`config.mk`:
```
export PLATFORM = asap7
export DESIGN_NAME = pc_sequencer
export DESIGN_NICKNAME = d
export VERILOG_FILES = /design/src/rtl/pc_seq_pkg.sv /design/src/rtl/pc_next_mux.sv /design/src/rtl/pc_sequencer.sv
export SDC_FILE = /design/constraint.sdc
export NUM_CORES = 1
export LEC_CHECK = 0
export BUFFER_PORTS_ARGS = -buffer_cell BUFx3_ASAP7_75t_R
export CORE_MARGIN = 0.75
export CORE_UTILIZATION = 25
export CORNER = TC
export DETAILED_ROUTE_END_ITERATION = 16
export GPL_ROUTABILITY_DRIVEN = 1
export PLACE_DENSITY = 0.48
export SLEW_MARGIN = 20
export SYNTH_ARGS = -nofsm -noshare
export SYNTH_HDL_FRONTEND = slang
export SYNTH_HIERARCHICAL = 1
export SYNTH_MINIMUM_KEEP_SIZE = 0
export SYNTH_SLANG_ARGS = --single-unit
```
`constraint.sdc`:
```
# times in ps, capacitances in fF
create_clock -name clk -period 570 [get_ports clk]
set_input_delay 28.5 -clock clk [delete_from_list [all_inputs] [get_ports clk]]
set_output_delay 28.5 -clock clk [all_outputs]
set_load 0.5 [all_outputs]
```
`src/rtl/pc_seq_pkg.sv`:
```
// Shared types and default vectors for the ClassMIPS fetch-stage PC sequencer.
package pc_seq_pkg;

  localparam int          PC_W_DEF      = 32;
  localparam logic [31:0] RESET_VEC_DEF = 32'h0000_0000;
  localparam logic [31:0] EXC_VEC_DEF   = 32'h0000_0080;

  typedef enum logic [1:0] {
    BOOT  = 2'd0,
    FETCH = 2'd1,
    STALL = 2'd2
  } pc_state_t;

  typedef enum logic [1:0] {
    SRC_SEQ = 2'd0,
    SRC_BR  = 2'd1,
    SRC_JMP = 2'd2,
    SRC_EXC = 2'd3
  } pc_src_t;

endpackage

```
`src/rtl/pc_next_mux.sv`:
```
// Combinational priority select of the next fetch PC: exception > jump > branch > sequential.
module pc_next_mux
  import pc_seq_pkg::*;
#(
  parameter int              PC_W    = 32,
  parameter logic [PC_W-1:0] EXC_VEC = PC_W'(EXC_VEC_DEF)
) (
  input  logic            redirect_en_i,
  input  logic            exception_i,
  input  logic            jump_i,
  input  logic            branch_taken_i,
  input  logic            accept_i,
  input  logic [PC_W-1:0] fetch_pc_i,
  input  logic [PC_W-1:0] pc_i,
  input  logic [PC_W-1:0] jump_target_i,
  input  logic [PC_W-1:0] branch_offset_i,
  output logic [PC_W-1:0] next_pc_o,
  output pc_src_t         src_o
);

  localparam logic [PC_W-1:0] ONE = {{(PC_W-1){1'b0}}, 1'b1};

  always_comb begin
    next_pc_o = fetch_pc_i;
    src_o     = SRC_SEQ;
    if (redirect_en_i && exception_i) begin
      next_pc_o = EXC_VEC;
      src_o     = SRC_EXC;
    end else if (redirect_en_i && jump_i) begin
      next_pc_o = jump_target_i;
      src_o     = SRC_JMP;
    end else if (redirect_en_i && branch_taken_i) begin
      // Offset is two's complement, so plain modular addition sign-extends it.
      next_pc_o = pc_i + ONE + branch_offset_i;
      src_o     = SRC_BR;
    end else if (accept_i) begin
      next_pc_o = fetch_pc_i + ONE;
      src_o     = SRC_SEQ;
    end else begin
      next_pc_o = fetch_pc_i;
      src_o     = SRC_SEQ;
    end
  end

endmodule

```
`src/rtl/pc_sequencer.sv`:
```
// Fetch-stage PC sequencer: owns fetch_pc, drives the imem request handshake and
// hands accepted addresses to decode, applying stalls and branch/jump/exception redirects.
module pc_sequencer
  import pc_seq_pkg::*;
#(
  parameter int              PC_W      = 32,
  parameter logic [PC_W-1:0] RESET_VEC = PC_W'(RESET_VEC_DEF),
  parameter logic [PC_W-1:0] EXC_VEC   = PC_W'(EXC_VEC_DEF)
) (
  input  logic            clk,
  input  logic            reset,
  input  logic            stall_i,
  input  logic            branch_taken_i,
  input  logic [PC_W-1:0] branch_offset_i,
  input  logic            jump_i,
  input  logic [PC_W-1:0] jump_target_i,
  input  logic            exception_i,
  output logic            imem_req_o,
  output logic [PC_W-1:0] imem_addr_o,
  input  logic            imem_ready_i,
  output logic [PC_W-1:0] pc_o,
  output logic            pc_valid_o,
  output logic            flush_o,
  output logic [PC_W-1:0] epc_o
);

  pc_state_t       state_q;
  logic [PC_W-1:0] fetch_pc_q;
  logic [PC_W-1:0] pc_q;
  logic [PC_W-1:0] epc_q;
  logic            pc_valid_q;
  logic            flush_q;

  logic            redirect;
  logic            accept;
  logic [PC_W-1:0] next_pc_d;
  pc_src_t         src_d;

  // Redirects are only honoured against a valid instruction in decode.
  assign redirect   = pc_valid_q & (exception_i | jump_i | branch_taken_i);
  assign imem_req_o = (state_q == FETCH) & (redirect | ~stall_i);
  assign accept     = imem_req_o & imem_ready_i;

  pc_next_mux #(
    .PC_W    (PC_W),
    .EXC_VEC (EXC_VEC)
  ) u_next_mux (
    .redirect_en_i   (pc_valid_q),
    .exception_i     (exception_i),
    .jump_i          (jump_i),
    .branch_taken_i  (branch_taken_i),
    .accept_i        (accept),
    .fetch_pc_i      (fetch_pc_q),
    .pc_i            (pc_q),
    .jump_target_i   (jump_target_i),
    .branch_offset_i (branch_offset_i),
    .next_pc_o       (next_pc_d),
    .src_o           (src_d)
  );

  always_ff @(posedge clk or negedge reset) begin
    if (!reset) begin
      state_q    <= BOOT;
      fetch_pc_q <= RESET_VEC;
      pc_q       <= '0;
      pc_valid_q <= 1'b0;
      flush_q    <= 1'b0;
      epc_q      <= '0;
    end else begin
      flush_q <= 1'b0;
      case (state_q)
        BOOT: begin
          state_q <= FETCH;
        end
        FETCH, STALL: begin
          if (redirect) begin
            // Any same-cycle accept is dropped: the response belongs to the squashed path.
            fetch_pc_q <= next_pc_d;
            pc_valid_q <= 1'b0;
            flush_q    <= 1'b1;
            state_q    <= FETCH;
            if (src_d == SRC_EXC) begin
              epc_q <= pc_q;
            end
          end else if (stall_i) begin
            state_q <= STALL;
          end else if (state_q == STALL) begin
            state_q <= FETCH;
          end else begin
            fetch_pc_q <= next_pc_d;
            pc_valid_q <= accept;
            if (accept) begin
              pc_q <= fetch_pc_q;
            end
          end
        end
        default: begin
          state_q <= BOOT;
        end
      endcase
    end
  end

  assign imem_addr_o = fetch_pc_q;
  assign pc_o        = pc_q;
  assign pc_valid_o  = pc_valid_q;
  assign flush_o     = flush_q;
  assign epc_o       = epc_q;

endmodule

```
==> flow_summary.json, run 1 <==
{
  "syn_area_sq_um": 118,
  "drc": 0,
  "skew_ps": 4.82,
  "initial_core_util_pct": 25.2,
  "finalCriticalPeriod_ps": 509,
  "vias": 9559,
  "synthCells": 889,
  "status": "finished clean",
  "post_route_cells_drive_above_1_share_pct": 50.4,
  "grt_pass1_wl_microns": 5190,
  "fmax_mhz": 1960,
  "drt-wirelength-per-cell_microns": 2.80,
  "power_density_nw_per_um2": 12700,
  "rrSetupSlack_ps": 61,
  "die_w_microns": 23.2,
  "core-area_sq_um": 468,
  "yosysWarningCount": 33,
  "final_common_cell": "BUFx3",
  "tritoncts": "done",
  "overflow": 0,
  "arrival_ps": 547,
  "critPathKind": "flop to flop",
  "mostFrequentLayoutCells": "BUFx3, INVx1, DFFASRHQNx1, TIEHIx1, AO21x1",
  "clock_path_buffers": 2,
  "layout_setup_ws_ps": 60.8,
  "ios": 170,
  "drv_cap": 0,
  "clk_latency_ps": 60,
  "post-place-ws_ps": 66.4,
  "antenna_cells": 0,
  "cts_buffers": 9,
  "r2r_cells": 13,
  "drt-total-wl_microns": 3640,
  "final_hold_viol_count": 0,
  "rsz0062_at_grt": "no",
  "slew_viol_final": 0,
  "required_ps": 608,
  "cts.sinks": 100,
  "via_per_inst": 7.35,
  "crit_path_max_fanout": 11,
  "cp-end-kind": "flop",
  "grt_max_degree": 52,
  "synth_cell_type_count": 45,
  "setup_total_negative_slack_ps": 0,
  "drt_first_pass_iters": 4,
  "clockRootBuffer": "BUFx8",
  "worstSetupStartpointType": "flop",
  "fin_cells": 1300,
  "async_reset_ff_share_pct": 100,
  "worst_pin_slew_ps": 243,
  "place.gp.congestion": 0.540,
  "final_nets": 1208,
  "r2r-start": "state_q[0]",
  "grt_pass1_vias": 8362,
  "ir_drop_mv": 3.68,
  "r2r_end": "imem_addr_o[29]",
  "avgSynthCellArea_sq_um": 0.133,
  "num_rows": 80,
  "dp_hpwl_microns": 2640,
  "grt_usage_pct": 8.05,
  "ys_ff_latch": 100,
  "layout-area-overhead-vs-synth_pct": 19.5,
  "relSlewSlack_pct": 24.0,
  "place_inst": 1283,
  "dieArea_sq_um": 539,
  "portBuffers": 169,
  "setup-violations-final": 0,
  "p_leak_nw": 106,
  "min_period_over_period_pct": 89.3,
  "h-tree-depth": 3,
  "fp.dieH_microns": 23.2,
  "first_iter_violations": 244,
  "cts_setup_buffers": 0,
  "ant_nets": 0,
  "synth_top_flop_cell": "DFFASRHQNx1",
  "min_path_type": "input pin to asynchronous set/reset pin",
  "clk_pin_slew_ps": 20,
  "seq_area_frac_synth_pct": 32.2
}
-- routing by layer --
| metal | vias up | GRT usage [%] | wire length (microns) |
|---|---|---|---|
| M2 | 5482 | 19.9 | 1590 |
| M3 | 480 | 14.8 | 1640 |
| M1 | 3489 | - | - |
| M4 | 106 | 2.13 | 252 |
| M7 | - | 0 | 0 |
| M6 | 0 | 0 | 0 |
| M5 | 2 | 2.86 | 158 |
-- cell type report --
type | count | area [sq um]
flip-flops and latches | 100 | 37.9
repair buffers | 183 | 16.0
clock buffers | 12 | 2.03
well taps | 160 | 4.67
tie cells | 100 | 4.37
clock inverters | 3 | 0.248
fillers | 2260 | 327
inverters | 108 | 4.72
multi-input cells | 634 | 70.8
-- stage by stage --
stage,power [W],hold WS (ps),instance area (sq um),util (%)
3_5_place_dp,0.00165,62.1,138,29.6
6_report,0.00179,9.80,141,30.1
4_1_cts,0.00180,6.57,141,30.1
3_3_place_gp,0.00165,61.6,138,29.6
2_1_floorplan,0.00137,7.34,122,-
5_1_grt,0.00187,5.48,141,30.1
-- worst max-delay path, stage by stage, from the launching register on --
cell and delay [ps]:
DFFASRHQNx1 75, INVx1 32, AND2x2 27, AND3x1 40, AND5x2 51, AND3x2 51
AND4x2 55, AND2x2 27, XNOR2x2 34, OA21x2 23, OA22x2 25, NAND2x1 14
AOI21x1 12, AOI22x1 17
-- synthesized netlist by cell type, types with 8 or more instances --
cell type / instances / area share (%)
AND3x1: 23 / 1.7
AND4x1: 14 / 1.2
BUFx2: 35 / 2.2
OR2x2: 11 / 0.82
AND2x2: 88 / 6.5
NAND2x1: 61 / 4.5
INVx1: 108 / 4.0
OA211x2: 30 / 3.0
DFFASRHQNx1: 100 / 32
XNOR2x2: 19 / 2.6
OAI21x1: 8 / 0.79
AO221x1: 14 / 1.7
XOR2x2: 62 / 8.4
AO33x2: 31 / 3.8
OA21x2: 89 / 7.7
AO21x1: 94 / 7.0
MAJx2: 27 / 3.0
-- logic make-up after synthesis --
logic type / synth area share, %
AOI/OAI and AO/OA: 27.4
buffers and inverters: 7.71
xor gates and xnor gates: 11.8
adders and majority gates: 3.18
and+or+nand+nor: 17.7
other: 0.0371
DFF: 32.2
-- worst max path at each step --
stage	endpoint	slack [ps]	start	cells after the start
after detailed placement	imem_addr_o[29]	66	state_q[0]	13
after global placement	imem_addr_o[29]	70	state_q[0]	13
final	imem_addr_o[29]	61	state_q[0]	13
after CTS	imem_addr_o[29]	63	state_q[0]	13
after global routing	imem_addr_o[29]	49	state_q[0]	13
after floorplan	imem_addr_o[29]	35	pc_valid_o	16
-- state kept, by name, indices dropped and copies added (netlist names) --
signal / count
epc_o: 32
flush_o: 1
imem_addr_o: 32
pc_o: 32
pc_valid_o: 1
state_q: 2
-- power by group --
group	internal [W]	switching, W	leakage [nW]
Combinational	0.000676	0.000581	84.9
Clock	0.0000713	0.0000781	3.04
Sequential	0.000343	0.0000407	18.0
Total	0.00109	0.000700	106
-- what timing repair did --
action,CTS,global route
endpoints found under the hold margin,32,0
hold buffers,2,0
gates resized for setup,0,0
Power figures use the tool's default switching activity.
==> run 2, diff against run 1 <==
- CELL_PAD_IN_SITES_DETAIL_PLACEMENT: default -> 0
- CELL_PAD_IN_SITES_GLOBAL_PLACEMENT: default -> 2
- CORE_MARGIN: 0.75 -> 2
- PLACE_DENSITY: 0.48 -> 0.64
==> run 2 against run 1 <==
  * Count of clock-buffer cells in the layout is the same
  * Combinational power hardly changed
  * Non-clock buffer count is 4 higher
  * Die area grew 23%
  * Clock skew is 0.58 ps lower
  * Via count grew 1.2%
  * Clock power increased by 7%
  * Sequential power about the same
  * Flip-flop and latch count is the same
  * Worst setup slack better by 1.5 ps
  * Largest power group unchanged
  * Cell count up 0.23%
  * Register-to-register slack is essentially flat
==> flow_summary.json, run 2 (synthesis results as in run 1) <==
{
  "clockRootBuffer": "BUFx8",
  "finalCriticalPeriod_ps": 508,
  "cts_hold_buffers": 2,
  "r2r_cells": 13,
  "cp_cell_sequence": "INVx1 > AND2x2 > AND3x1 > AND5x2 > AND3x2 > AND4x2 > AND2x2 > XNOR2x2 > OA21x2 > OA22x2 > NAND2x1 > AOI21x1 > AOI22x1",
  "skew_ps": 4.24,
  "crit_family": "simple AND/OR/NAND/NOR gates",
  "drc": 0,
  "mostFrequentLayoutCells": "BUFx3, INVx1, DFFASRHQNx1, TIEHIx1, AO21x1",
  "relSlewSlack_pct": 22.8,
  "drt-wirelength-per-cell_microns": 3.03,
  "crit_buf_inv": 1,
  "fin_hold_ws_ps": 11.2,
  "placed_area_sq_um": 138,
  "fill_cells": 2224,
  "drv_cap": 0,
  "post_route_cells_drive_above_1_share_pct": 50.7,
  "place.gp.congestion": 0.549,
  "layout-area-overhead-vs-synth_pct": 20.2,
  "final_nets": 1212,
  "r2r-start": "state_q[0]",
  "holdPathEnd": "imem_addr_o[14]",
  "whs_path_depth": 3,
  "cts_setup_buffers": 0,
  "clk_pin_slew_ps": 21,
  "die_w_microns": 25.7,
  "ff_latch_area_sq_um": 37.9,
  "p_leak_nw": 107,
  "grt_usage_pct": 6.94,
  "clock_path_buffers": 2,
  "cts_buffers": 9,
  "critPathKind": "flop to flop",
  "num_rows": 79,
  "slew_viol_final": 0,
  "worstSetupStartpointType": "flop",
  "min_period_over_period_pct": 89.1,
  "final_hold_viol_count": 0,
  "fin_cells": 1303,
  "place_inst": 1280,
  "overflow": 0,
  "arrival_ps": 546,
  "grt_max_degree": 57,
  "fp.dieH_microns": 25.7,
  "antenna_cells": 0,
  "grt_pass1_vias": 8440,
  "crit_slowest_cell": "DFFASRHQNx1",
  "stdcell_area_sq_um": 142,
  "power_w": 0.00181,
  "power_density_nw_per_um2": 12800,
  "cp_common_cell": "AND2x2",
  "multi_input_area_sq_um": 70.8,
  "status": "finished clean",
  "drt_first_pass_iters": 6,
  "setup-violations-final": 0,
  "path_depth": 13,
  "rrSetupSlack_ps": 62,
  "tritoncts": "done",
  "fmax_mhz": 1970,
  "clk_latency_ps": 60,
  "portBuffers": 169,
  "cp-end-kind": "flop",
  "cpPeakStageDelay_ps": 76,
  "worst_pin_slew_ps": 247,
  "required_ps": 608,
  "min_path_type": "input pin to flop",
  "drt-total-wl_microns": 3950,
  "ios": 170,
  "cts.sinks": 100,
  "core-area_sq_um": 462,
  "setup_total_negative_slack_ps": 0,
  "ant_nets": 0,
  "h-tree-depth": 3,
  "ir_drop_mv": 3.66,
  "dp_hpwl_microns": 2950,
  "cts_resized": 0,
  "rsz0062_at_grt": "no",
  "grt_pass1_wl_microns": 5590,
  "crit_path_max_fanout": 11,
  "hp-start": "jump_target_i[14]",
  "r2r_end": "imem_addr_o[29]",
  "first_iter_violations": 270,
  "dieArea_sq_um": 661,
  "vias": 9669,
  "initial_core_util_pct": 25.5,
  "final_common_cell": "BUFx3",
  "via_per_inst": 7.42
}
run 2: cell count changes in the layout (fill, tap and decap cells not counted), sizes merged:
cell and delta:
BUF +4, INV +1
run 2: routing by layer:
metal	wire length, microns	part of all wire [%]	GRT usage, %
M2	1700	43	16.5
M3	1770	45	12.7
M4	305	7.7	2.35
M5	185	4.7	2.61
M6	0	0	0
M7	0	0	0
run 2: tightest hold or removal path, cell delays in order:
cell    delay (ps)
BUFx3           14
AO32x1          18
AO33x2          26
run 2: worst max-delay path by stage:
stage	from	to
CTS	state_q[0]	imem_addr_o[29]
global route	state_q[0]	imem_addr_o[29]
global placement	state_q[0]	imem_addr_o[29]
detailed placement	state_q[0]	imem_addr_o[29]
finish	state_q[0]	imem_addr_o[29]
floorplan	pc_valid_o	imem_addr_o[29]
run 2: through the flow:
step                utilization (%)  worst slack, ps
floorplan                         -             34.5
CTS                            30.5             62.1
finish                         30.7             62.3
detailed placement             29.9             66.6
global placement               29.9             70.2
global route                   30.7             47.1
run 2: report_power, final:
group / internal [W] / switching, W
Sequential: 0.000343 / 0.0000399
Combinational: 0.000677 / 0.000590
Clock: 0.0000780 / 0.0000816
Total: 0.00110 / 0.000712
run 2: cell type report:
| cell class | count | share of cell area (%) |
|---|---|---|
| Tap cell | 158 | 3.25 |
| Clock inverter | 4 | 0.247 |
| Clock buffer | 12 | 1.52 |
| Sequential cell | 100 | 26.8 |
| Timing Repair Buffer | 187 | 11.8 |
| Inverter | 108 | 3.33 |
| Tie cell | 100 | 3.09 |
| Multi-Input combinational cell | 634 | 50.0 |
==> run 3, diff against run 2 <==
- CORE_MARGIN: 2 -> default
==> run 3 against run 2 <==
  * The run now ends with negative hold slack unresolved
  * Flip-flop and latch count stayed put
  * Sequential share of layout area grew 0.18 points
  * Register-to-register slack lost 4 ps
  * Count of clock-buffer cells in the layout unchanged
  * Power decreased by 0.83%
  * Cell count down 0.23%
  * Critical path depth is the same
  * First-iteration DRC count decreased by 20%
  * Cell area fell by 0.66%
  * Core utilization is 0.58 points lower
==> flow_summary.json, run 3 (synthesis results as in run 1) <==
{
  "pwr-share-seq_pct": 21.4,
  "cts_buffers": 9,
  "drc": 0,
  "via_per_inst": 7.31,
  "min_period_over_period_pct": 89.8,
  "skew_ps": 4.36,
  "place.gp.congestion": 0.540,
  "worstSetupStartpointType": "flop",
  "intPower_w": 0.00109,
  "overflow": 0,
  "drt_first_pass_iters": 4,
  "tritoncts": "done",
  "final_hold_viol_count": 1,
  "post_route_cells_drive_above_1_share_pct": 50.4,
  "ant_nets": 0,
  "ios": 170,
  "final_common_cell": "BUFx3",
  "dp_hpwl_microns": 2760,
  "first_iter_violations": 217,
  "netSwitchingFraction_pct": 39.4,
  "core-area_sq_um": 468,
  "final_nets": 1207,
  "fmax_mhz": 1950,
  "num_rows": 80,
  "finalCriticalPeriod_ps": 512,
  "required_ps": 609,
  "clkPwrFrac_pct": 8.4,
  "antenna_cells": 0,
  "utilization_pct": 30.1,
  "slew_viol_final": 0,
  "drt-wirelength-per-cell_microns": 2.88,
  "cp-end-kind": "flop",
  "power_w": 0.00179,
  "initial_core_util_pct": 25.2,
  "status": "complete, but fails checks",
  "fp.dieH_microns": 23.7,
  "fin_hold_ws_ps": -0.906,
  "layout-area-overhead-vs-synth_pct": 19.4,
  "vias": 9506,
  "arrival_ps": 551,
  "clockRootBuffer": "BUFx8",
  "violations": "negative hold slack",
  "cts.sinks": 100,
  "clock_path_buffers": 2,
  "grt_max_degree": 57,
  "mostFrequentLayoutCells": "BUFx3, INVx1, DFFASRHQNx1, TIEHIx1, AO21x1",
  "p_sw_w": 0.000708,
  "h-tree-depth": 3,
  "critPathKind": "flop to flop",
  "grt_usage_pct": 7.96,
  "worst_pin_slew_ps": 244,
  "grt_pass1_wl_microns": 5340,
  "drt-total-wl_microns": 3740,
  "clk_latency_ps": 61,
  "p_comb_share_pct": 70.2,
  "setup_total_negative_slack_ps": 0,
  "power_density_nw_per_um2": 12800,
  "drv_cap": 0,
  "portBuffers": 169,
  "rsz0062_at_grt": "no",
  "setup-violations-final": 0,
  "clk_pin_slew_ps": 21,
  "p_leak_nw": 106,
  "min_path_type": "input pin to asynchronous set/reset pin",
  "dieArea_sq_um": 562,
  "die_w_microns": 23.7,
  "relSlewSlack_pct": 23.8,
  "ir_drop_mv": 3.31,
  "crit_path_max_fanout": 11,
  "grt_pass1_vias": 8413
}
[run 3: final cells by class]
cell class                 instances  area [sq um]
fill                            2298           327
sequential                       100          37.9
timing repair buffer             182          16.0
multi-input combinational        634          70.8
inverter                         108          4.72
clock buffer                      12          1.92
tap                              160          4.67
clock inverter                     4         0.394
tie                              100          4.37
[run 3: repair_timing]
item,in CTS,in global routing
endpoints found under the hold margin,45,0
hold buffers,2,0
setup buffers,0,0
resized for setup,0,0
[run 3: path summary, 6_finish.rpt]
path,from,end,slack (ps),cells past startpoint
setup / recovery,state_q[0],imem_addr_o[29],58,13
hold / removal,reset,epc_o[26],-0.9,2
setup reg to reg,state_q[0],imem_addr_o[29],58,13
hold reg to reg,epc_o[19],epc_o[19],70,2
max in group asynchronous,reset,pc_o[5],434,3
min in group clk,jump_target_i[14],imem_addr_o[14],9,3
[run 3: worst max-delay path: stages, from the launching register on]
cell and delay, ps:
DFFASRHQNx1 76, INVx1 32, AND2x2 26, AND3x1 40
AND5x2 50, AND3x2 51, AND4x2 55, AND2x2 27
XNOR2x2 34, OA21x2 23, OA22x2 25, NAND2x1 16
AOI21x1 13, AOI22x1 17
[run 3: per-stage QoR]
| stage | instance area (sq um) | setup WS (ps) | instances | hold slack (ps) |
|---|---|---|---|---|
| 3_5_place_dp | 138 | 64.7 | 1282 | 57.8 |
| 3_3_place_gp | 138 | 70.1 | 1282 | 57.8 |
| 2_1_floorplan | 122 | 34.5 | 988 | 7.34 |
| 4_1_cts | 141 | 60.4 | 1300 | 2.97 |
| 5_1_grt | 141 | 45.6 | 1300 | 0.0955 |
| 6_report | 141 | 58.3 | 1300 | -0.906 |
[run 3: power groups by stage]
| stage | registers (W) | clock network (W) | logic [W] |
|---|---|---|---|
| floorplan | 0.000386 | 0 | 0.000986 |
| global placement | 0.000390 | 0 | 0.00126 |
| detailed placement | 0.000391 | 0 | 0.00127 |
| CTS | 0.000385 | 0.000154 | 0.00127 |
| global route | 0.000389 | 0.000161 | 0.00133 |
| finish | 0.000384 | 0.000150 | 0.00126 |
[run 3: per-layer routing]
metal | GRT usage [%] | up-vias | routed length, microns
M7 | 0 | - | 0
M4 | 2.71 | 102 | 317
M5 | 2.50 | 2 | 148
M3 | 14.7 | 521 | 1670
M6 | 0 | 0 | 0
M2 | 19.2 | 5395 | 1610
M1 | - | 3486 | -
